**config.mk**
```make
export PLATFORM = ihp-sg13g2
export DESIGN_NAME = pointwise_conv_engine
export DESIGN_NICKNAME = d
export VERILOG_FILES = /design/src/rtl/pointwise_conv_engine.sv
export SDC_FILE = /design/constraint.sdc
export NUM_CORES = 2
export LEC_CHECK = 0
export ABC_CLOCK_PERIOD_IN_PS = 7700
export BUFFER_PORTS_ARGS = -buffer_cell sg13g2_buf_2
export CAP_MARGIN = 15
export CORE_MARGIN = 20
export CORE_UTILIZATION = 55
export DETAILED_ROUTE_END_ITERATION = 6
export PLACE_DENSITY = 0.72
export RECOVER_POWER = 100
export REMOVE_ABC_BUFFERS = 1
export SYNTH_ARGS = -nofsm -noshare
export SYNTH_HDL_FRONTEND = slang
export SYNTH_SLANG_ARGS = --single-unit
```
**constraint.sdc**
```tcl
create_clock -name clk -period 7.7 [get_ports clk]
set_input_delay 0.385 -clock clk [delete_from_list [all_inputs] [get_ports clk]]
set_output_delay 0.385 -clock clk [all_outputs]
set_load 0.02 [all_outputs]
```
**src/rtl/pointwise_conv_engine.sv**
```systemverilog
// 1x1 convolution engine: OC_PAR output channels per pass over external 1-cycle BRAMs,
// with rounding right-shift requantisation, optional ReLU and signed saturation.
module pointwise_conv_engine #(
    parameter int IN_CHANNELS  = 64,
    parameter int OUT_CHANNELS = 128,
    parameter int HEIGHT       = 7,
    parameter int WIDTH        = 8,
    parameter int DATA_WIDTH   = 8,
    parameter int ACC_WIDTH    = 32,
    parameter int OC_PAR       = 4,
    localparam int HW     = HEIGHT * WIDTH,
    localparam int GROUPS = OUT_CHANNELS / OC_PAR,
    localparam int IA_W   = (IN_CHANNELS * HW > 1) ? $clog2(IN_CHANNELS * HW) : 1,
    localparam int WA_W   = (IN_CHANNELS * GROUPS > 1) ? $clog2(IN_CHANNELS * GROUPS) : 1,
    localparam int BA_W   = (GROUPS > 1) ? $clog2(GROUPS) : 1,
    localparam int OA_W   = (OUT_CHANNELS * HW > 1) ? $clog2(OUT_CHANNELS * HW) : 1
) (
    input  logic                         clk,
    input  logic                         rst,
    input  logic                         start,
    input  logic                         relu_en,
    input  logic [5:0]                   shift,
    output logic                         busy,
    output logic                         done,
    output logic                         rd_en,
    output logic [IA_W-1:0]              in_addr,
    input  logic [DATA_WIDTH-1:0]        in_data,
    output logic [WA_W-1:0]              w_addr,
    input  logic [OC_PAR*DATA_WIDTH-1:0] w_data,
    output logic [BA_W-1:0]              b_addr,
    input  logic [OC_PAR*DATA_WIDTH-1:0] b_data,
    output logic                         out_we,
    output logic [OA_W-1:0]              out_addr,
    output logic [DATA_WIDTH-1:0]        out_data
);

    localparam int IC_W = (IN_CHANNELS > 1) ? $clog2(IN_CHANNELS) : 1;
    localparam int PX_W = (HW > 1) ? $clog2(HW) : 1;
    localparam int LN_W = (OC_PAR > 1) ? $clog2(OC_PAR) : 1;
    localparam int PW   = 2 * DATA_WIDTH;

    localparam logic signed [ACC_WIDTH-1:0] SAT_MAX =
        {{(ACC_WIDTH-DATA_WIDTH+1){1'b0}}, {(DATA_WIDTH-1){1'b1}}};
    localparam logic signed [ACC_WIDTH-1:0] SAT_MIN =
        {{(ACC_WIDTH-DATA_WIDTH+1){1'b1}}, {(DATA_WIDTH-1){1'b0}}};

    if (OUT_CHANNELS % OC_PAR != 0) begin : g_oc_par_check
        $error("OUT_CHANNELS must be a multiple of OC_PAR");
    end

    typedef enum logic [2:0] {
        IDLE, BIAS, BIAS_WAIT, MAC, DRAIN, WRITE, NEXT
    } state_t;

    state_t                        state;
    logic [BA_W-1:0]               g;
    logic [PX_W-1:0]               pix;       // r*WIDTH + c, walks rows then cols
    logic [IC_W-1:0]               ic;
    logic [LN_W-1:0]               lane;
    logic [WA_W-1:0]               w_base;
    logic [OA_W-1:0]               o_base;
    logic [5:0]                    shift_q;
    logic                          relu_q;
    logic signed [ACC_WIDTH-1:0]   acc      [OC_PAR];
    logic signed [ACC_WIDTH-1:0]   acc_next [OC_PAR];
    logic signed [PW-1:0]          prod     [OC_PAR];
    logic signed [ACC_WIDTH-1:0]   next_val;

    function automatic logic [DATA_WIDTH-1:0] requant(
        input logic signed [ACC_WIDTH-1:0] a,
        input logic [5:0]                  sh,
        input logic                        relu
    );
        logic signed [ACC_WIDTH-1:0] t;
        logic signed [ACC_WIDTH-1:0] rnd;
        if (sh != 6'd0) begin
            rnd = {{(ACC_WIDTH-1){1'b0}}, 1'b1} << (sh - 6'd1);
            t   = (a + rnd) >>> sh;
        end else begin
            t = a;
        end
        if (relu && t[ACC_WIDTH-1]) t = '0;
        if (t > SAT_MAX)      return SAT_MAX[DATA_WIDTH-1:0];
        else if (t < SAT_MIN) return SAT_MIN[DATA_WIDTH-1:0];
        else                  return t[DATA_WIDTH-1:0];
    endfunction

    always_comb begin
        for (int unsigned k = 0; k < OC_PAR; k++) begin
            prod[k]     = $signed(in_data) * $signed(w_data[k*DATA_WIDTH +: DATA_WIDTH]);
            acc_next[k] = acc[k] + {{(ACC_WIDTH-PW){prod[k][PW-1]}}, prod[k]};
        end
    end

    // Lane to be presented on the following WRITE cycle.
    always_comb begin
        next_val = '0;
        for (int unsigned k = 0; k < OC_PAR; k++) begin
            if (k == 32'(lane) + 32'd1) next_val = acc[k];
        end
    end

    always_ff @(posedge clk or posedge rst) begin
        if (rst) begin
            state    <= IDLE;
            busy     <= 1'b0;
            done     <= 1'b0;
            rd_en    <= 1'b0;
            in_addr  <= '0;
            w_addr   <= '0;
            b_addr   <= '0;
            out_we   <= 1'b0;
            out_addr <= '0;
            out_data <= '0;
            g        <= '0;
            pix      <= '0;
            ic       <= '0;
            lane     <= '0;
            w_base   <= '0;
            o_base   <= '0;
            shift_q  <= '0;
            relu_q   <= 1'b0;
            for (int unsigned k = 0; k < OC_PAR; k++) acc[k] <= '0;
        end else begin
            done <= 1'b0;
            case (state)
                IDLE: begin
                    if (start) begin
                        state   <= BIAS;
                        busy    <= 1'b1;
                        rd_en   <= 1'b1;
                        b_addr  <= '0;
                        g       <= '0;
                        pix     <= '0;
                        w_base  <= '0;
                        o_base  <= '0;
                        shift_q <= shift;
                        relu_q  <= relu_en;
                    end
                end
                BIAS: begin
                    state <= BIAS_WAIT;
                    rd_en <= 1'b0;
                end
                BIAS_WAIT: begin
                    for (int unsigned k = 0; k < OC_PAR; k++) begin
                        acc[k] <= {{(ACC_WIDTH-DATA_WIDTH){b_data[k*DATA_WIDTH+DATA_WIDTH-1]}},
                                   b_data[k*DATA_WIDTH +: DATA_WIDTH]};
                    end
                    state   <= MAC;
                    rd_en   <= 1'b1;
                    ic      <= '0;
                    in_addr <= IA_W'(pix);
                    w_addr  <= w_base;
                end
                MAC: begin
                    // Read data trails the address by one cycle, so ic=0 only issues.
                    if (ic != '0) begin
                        for (int unsigned k = 0; k < OC_PAR; k++) acc[k] <= acc_next[k];
                    end
                    if (ic == IC_W'(IN_CHANNELS - 1)) begin
                        state <= DRAIN;
                        rd_en <= 1'b0;
                    end else begin
                        ic      <= ic + IC_W'(1);
                        in_addr <= in_addr + IA_W'(HW);
                        w_addr  <= w_addr + WA_W'(1);
                    end
                end
                DRAIN: begin
                    for (int unsigned k = 0; k < OC_PAR; k++) acc[k] <= acc_next[k];
                    state    <= WRITE;
                    out_we   <= 1'b1;
                    lane     <= '0;
                    out_addr <= o_base + OA_W'(pix);
                    out_data <= requant(acc_next[0], shift_q, relu_q);
                end
                WRITE: begin
                    if (lane == LN_W'(OC_PAR - 1)) begin
                        state  <= NEXT;
                        out_we <= 1'b0;
                    end else begin
                        lane     <= lane + LN_W'(1);
                        out_addr <= out_addr + OA_W'(HW);
                        out_data <= requant(next_val, shift_q, relu_q);
                    end
                end
                NEXT: begin
                    if (pix == PX_W'(HW - 1)) begin
                        pix <= '0;
                        if (g == BA_W'(GROUPS - 1)) begin
                            state <= IDLE;
                            busy  <= 1'b0;
                            done  <= 1'b1;
                        end else begin
                            g      <= g + BA_W'(1);
                            b_addr <= g + BA_W'(1);
                            w_base <= w_base + WA_W'(IN_CHANNELS);
                            o_base <= o_base + OA_W'(OC_PAR * HW);
                            state  <= BIAS;
                            rd_en  <= 1'b1;
                        end
                    end else begin
                        pix    <= pix + PX_W'(1);
                        b_addr <= g;
                        state  <= BIAS;
                        rd_en  <= 1'b1;
                    end
                end
                default: state <= IDLE;
            endcase
        end
    end

endmodule

```
Word-level counts from Yosys, hierarchy flattened
Index checks and enable logic that the tools add are counted.
{"block": "word_totals", "regBits": 234, "out_inout_bits": 53, "word_cells": 164}
{"block": "op_classes", "n_addsub": 18, "multipliers": 4, "magnitude_cmp": 4, "eq_ne": 23, "shift": 3, "n_mux": 68, "reduce_logical": 22}
{"operator": "$mux 32", "n": 14}
{"operator": "$pmux 128 s3", "n": 1}
{"operator": "$add 32x32->32", "n": 6}
{"operator": "$mux 128", "n": 1}
{"operator": "$gt 32x8->1 const B", "n": 2}
{"operator": "$lt 32x8->1 const B", "n": 2}
{"operator": "$mul 8x8->16", "n": 4}
{"operator": "$sshr 32x6->32", "n": 2}
{"operator": "$mux 13", "n": 4}
{"operator": "$pmux 13 s2", "n": 2}
{"operator": "$mux 11", "n": 4}
{"operator": "$pmux 11 s2", "n": 2}
{"operator": "$mux 8", "n": 5}
{"operator": "$eq 1x32->1 const A", "n": 1}
{"operator": "$eq 2x32->1 const A", "n": 1}
{"operator": "$logic_not 32->1", "n": 1}
{"operator": "$shl 1x6->32 const A", "n": 1}
{"operator": "$pmux 12 s2", "n": 1}
{"operator": "$pmux 6 s2", "n": 2}
{"operator": "$pmux 3 s7", "n": 1}
{"operator": "$mux 5", "n": 4}
{"operator": "$pmux 5 s2", "n": 2}
{"operator": "$mux 6", "n": 3}
{"operator": "$ne 2x2->1 const B", "n": 9}
{"operator": "36 further kinds", "n": 67}

Logic depth before layout (Yosys ltp)
{"block": "depth", "word_depth": 20, "mapped_depth": 55, "ltp_nobuf": 37}

Least setup slack after synthesis
No wires, ideal clock.
{"block": "synth_timing", "path_kind": "input-to-reg", "start": "in in_data[2]", "end": "reg out_data[1]", "setup_ns": 0.135, "t_arrival_ns": 5.787, "path_slack_ns": 1.778, "path_stages": 49, "path_cell_list": "buf_8 > buf_16 > and2_1 > mux2_1 > a221oi_1 > a22oi_1 > buf_2 > or2_1 > nand3_1 > nand4_1 > xnor2_1 > nor3_1 > nor4_2 > a22oi_1 > buf_2 > or3_1 > buf_2 > and3_2 > (+13 left out) > buf_4 > nor2_2 > nand4_1 > a21o_1 > a221oi_1 > nand2_2 > xor2_1 > a221oi_1 > buf_2 > and2_2 > buf_8 > a21o_2 > and4_1 > nand4_1 > a221oi_1 > a21oi_2 > nor2_2 > a221oi_1"}
{"block": "synth_between", "elab_chain_cells": 13, "word_cells_on_any_way": 14, "classes_between": "add/sub (2); mul (1); order compare (2); shift (1); mux (7); reduce/logical (1)"}
{"element": "start, declared", "line": "27", "text": "input logic [DATA_WIDTH-1:0] in_data,"}
{"element": "$mul 8x8->16 *", "line": "90", "text": "prod[k] = $signed(in_data) * $signed(w_data[k*DATA_WIDTH +: DATA_WIDTH]);"}
{"element": "$add 32x32->32 *", "line": "91", "text": "acc_next[k] = acc[k] + {{(ACC_WIDTH-PW){prod[k][PW-1]}}, prod[k]};"}
{"element": "$add 32x32->32", "line": "78", "text": "t = (a + rnd) >>> sh;"}
{"element": "$sshr 32x6->32", "line": "78"}
{"element": "$mux 32 *", "line": "76", "text": "if (sh != 6'd0) begin"}
{"element": "$mux 32 *", "line": "126", "text": "case (state)"}
{"element": "$logic_and 1x1->1", "line": "82", "text": "if (relu && t[ACC_WIDTH-1]) t = '0;"}
{"element": "$mux 32 *", "line": "82"}
{"element": "$mux 32 *", "line": "126"}
{"element": "$lt 32x8->1", "line": "84", "text": "else if (t < SAT_MIN) return SAT_MIN[DATA_WIDTH-1:0];"}
{"element": "$mux 8", "line": "84"}
{"element": "$mux 8 *", "line": "83", "text": "if (t > SAT_MAX) return SAT_MAX[DATA_WIDTH-1:0];"}
{"element": "$pmux 8 s2 *", "line": "126"}
{"element": "end signal, assigned", "line": "176", "text": "out_data <= requant(acc_next[0], shift_q, relu_q);"}
{"element": "end signal, assigned", "line": "185", "text": "out_data <= requant(next_val, shift_q, relu_q);"}
{"element": "end, declared", "line": "34", "text": "output logic [DATA_WIDTH-1:0] out_data"}
Mark *: on every way between the ends. The rest lies on a longest branch, timed or not. The select of a mux whose other input is x is not followed.
A chain may end at the register's enable or synchronous reset.

Final worst setup path
{"block": "layout_timing", "start": "in in_data[2]", "end": "reg out_data[2]"}
Same word-level chain as after synthesis.

==> results.json <==
{
  "status": "finished clean",
  "vias": 41125,
  "setup_violations": 0,
  "drv_slew": 0,
  "io_buffer_count": 134,
  "root_buffer": "buf_16",
  "cap_violations": 0,
  "cts_buffers": 33,
  "mostFrequentLayoutCells": "nand2_1, o21ai_1, a21oi_1, nor2_1, buf_1",
  "worst_hold_path.endpoint": "out_data[7]$_DFFE_PP0P_",
  "avgSynthCellArea_um2": 11.06,
  "clk_latency_ns": 0.28,
  "grt_pass1_vias": 38116,
  "initial_core_util_pct": 55.73,
  "final_common_cell": "nand2_1",
  "track_usage_pct": 12.66,
  "dieHeight_um": 391.9,
  "worst_path_max_delay_cell": "xnor2_1",
  "hold_viol": 0,
  "rr_endpoint": "out_data[6]$_DFFE_PP0P_",
  "vdd_drop_max_v": 0.008178,
  "ys_ff_latch": 223,
  "fin_setup_tns_ns": 0,
  "grt_max_degree": 9,
  "dp.final_hpwl_um": 129000,
  "grt_pass1_wl_um": 242800,
  "clock-sinks": 223,
  "coreArea_um2": 122200,
  "io_pins": 135,
  "min_path_type": "register to register",
  "rsz0062_at_grt": "no",
  "drc": 0,
  "critical_path_class": "input pin to register",
  "timing.final.crit_share_pct": 93.40,
  "n_fill_cell": 7424,
  "p_leak_nw": 3672,
  "required_ns": 7.83,
  "crit_fanout": 8,
  "p_per_area_nw_per_um2": 138.4,
  "holdCritStartpoint": "out_data[7]$_DFFE_PP0P_",
  "rr_startpoint": "lane[1]$_DFFE_PP0P_",
  "critPathLaunch": "in_data[2]",
  "synth.cell_area_um2": 68100,
  "fmax_mhz": 139.0,
  "num_tap_cells": 0,
  "rows": 92,
  "yosysUniqueCellTypes": 45,
  "min_period_ns": 7.192,
  "die_width_um": 391.9,
  "drv_fanout": 0,
  "syn_inst": 6157,
  "dr_wl_metal3_um": 70670,
  "dp_slack_ns": 0.2508,
  "syn_to_final_growth_pct": -1.114,
  "tightest_slew_ns": 0.8308,
  "slowest_delay_ns": 0.33,
  "dr.pass1.iters": 5,
  "die_area_um2": 153600,
  "clkTransAtPathRegs_ns": 0.02,
  "p_total_mw": 9.318,
  "crit_top_cell": "a221oi_1",
  "yosysSeqAreaShare_pct": 16.04,
  "arrival_ns": 7.32,
  "cts_tree": "built",
  "cts_hold_buf": 0,
  "routedLengthmetal2_um": 73840,
  "drt-wirelength-per-cell_um": 26.01,
  "n_antenna_cell": 0,
  "cts_buffer_depth": 3,
  "finClkSkew_ns": 0.02343,
  "setup.worst_path.start_class": "input pin",
  "ys.flop_type": "dfrbpq_1",
  "grt-ovfl-total": 0,
  "gp_congestion": 0.5891,
  "crit_path_end_kind": "register",
  "postRouteAntennaNets": 0,
  "rrSetupSlack_ns": 0.84,
  "cts_max_level": 2,
  "dr_wl_metal4_um": 11980,
  "yosys_warnings": 1,
  "avgViaCountPerCell": 6.816,
  "nets": 6117,
  "r2r_cells": 36,
  "min_path_cells": 2,
  "drive_gt1_share_pct": 3.000,
  "antenna_found_initial": 0,
  "totalWireLength_um": 156900,
  "drtIter0Drc": 3075,
  "fin_ws_ns": 0.5081,
  "slew_headroom_pct": 66.86
}
==> cell usage after synthesis (2+ instances only) <==
cell	count	area, um^2
dfrbpq_1	223	10920
nand4_1	58	631.4
a21oi_1	547	4962
mux2_1	101	1833
nor2_1	547	3970
and3_1	28	355.6
and3_2	2	25.40
nand2b_1	130	1179
nand2_2	16	174.2
a21o_1	117	1486
or4_1	12	174.2
buf_2	107	970.7
nor3_2	8	130.6
nor4_2	4	87.09
inv_1	232	1263
inv_2	5	36.29
nor4_1	31	337.5
and4_1	17	246.8
a21oi_2	10	145.2
xor2_1	178	2584
and2_1	183	1660
a22oi_1	195	2115
buf_1	567	4115
xnor2_1	455	6604
nor2b_1	81	734.8
nand2_1	791	5741
nor2_2	8	87.09
o21ai_1	777	7049
buf_8	44	1038
or3_1	19	241.3
nand3b_1	21	266.7
mux4_1	9	342.9
nor3_1	135	1225
buf_4	46	667.7
a21o_2	2	29.03
nand3_1	223	2023
a221oi_1	93	1350
or2_1	128	1161
==> logic make-up after synthesis <==
group	Yosys count	share of synthesized area [%]
compound gates	1741	25.17
xor+xnor	633	13.49
buf+inv	1003	11.96
flops	223	16.04
mux	111	3.224
simple gates	2446	30.11
==> sequential cells by signal, indices dropped and copies added, names as in the netlist, 3 cells and up <==
| signal | flops |
|---|---|
| in_addr | 12 |
| pix | 6 |
| b_addr | 5 |
| o_base | 8 |
| out_data | 8 |
| state | 3 |
| acc | 128 |
| out_addr | 13 |
| shift_q | 6 |
| g | 5 |
| w_base | 5 |
| ic | 6 |
| w_addr | 11 |
==> cell type report <==
class / count / area (um^2) / share of cell area (%)
Timing Repair Buffer: 608 / 4590 / 6.817
Clock inverter: 1 / 5.443 / 0.008083
Clock buffer: 33 / 1497 / 2.223
Sequential cell: 223 / 10920 / 16.22
Inverter: 238 / 1310 / 1.945
Multi-Input combinational cell: 4931 / 49010 / 72.78
==> worst max-delay path, delay by kind of cell <==
kind / cells / cell delay (ns)
compound gates: 17 / 2.66
simple gates: 16 / 2.52
buf+inv: 5 / 1.02
xor+xnor: 3 / 0.72
==> stage by stage <==
| stage | cell area [um^2] | utilization (%) | instances | hold slack (ns) |
|---|---|---|---|---|
| floorplan | 61260 | - | 5392 | 0.2708 |
| global placement | 65860 | 53.90 | 5990 | 0.2736 |
| detailed placement | 65860 | 53.90 | 5990 | 0.2785 |
| CTS | 67360 | 55.13 | 6024 | 0.2506 |
| global route | 67340 | 55.11 | 6034 | 0.2622 |
| finish | 67340 | 55.11 | 6034 | 0.2784 |
==> per-layer routing <==
layer	vias to the layer above	part of all wire [%]	track usage (%)
Metal5	-	0.28	0.02425
Metal4	57	7.6	0.3075
Metal3	1793	45	20.75
Metal2	18763	47	30.49
Metal1	20512	-	-
==> repair_timing <==
action | CTS | global route
setup endpoints to repair | 0 | 7
resized for setup | 0 | 1
setup buffers | 0 | 10
hold endpoints to repair | 0 | 0
==> worst max-delay path by stage <==
stage | slack [ns] | endpoint
CTS | 0.54 | out_data[1]$_DFFE_PP0P_
detailed placement | 0.25 | out_data[4]$_DFFE_PP0P_
global placement | 0.51 | out_data[6]$_DFFE_PP0P_
finish | 0.51 | out_data[2]$_DFFE_PP0P_
floorplan | 0.88 | out_data[6]$_DFFE_PP0P_
global route | 0.02 | out_data[3]$_DFFE_PP0P_
==> power by group <==
group	switching (mW)	internal (mW)
clock	0.360	0.624
combinational	3.62	2.47
sequential	0.206	2.03
total	4.19	5.13
Note: power is estimated with default switching activity, not from simulation.
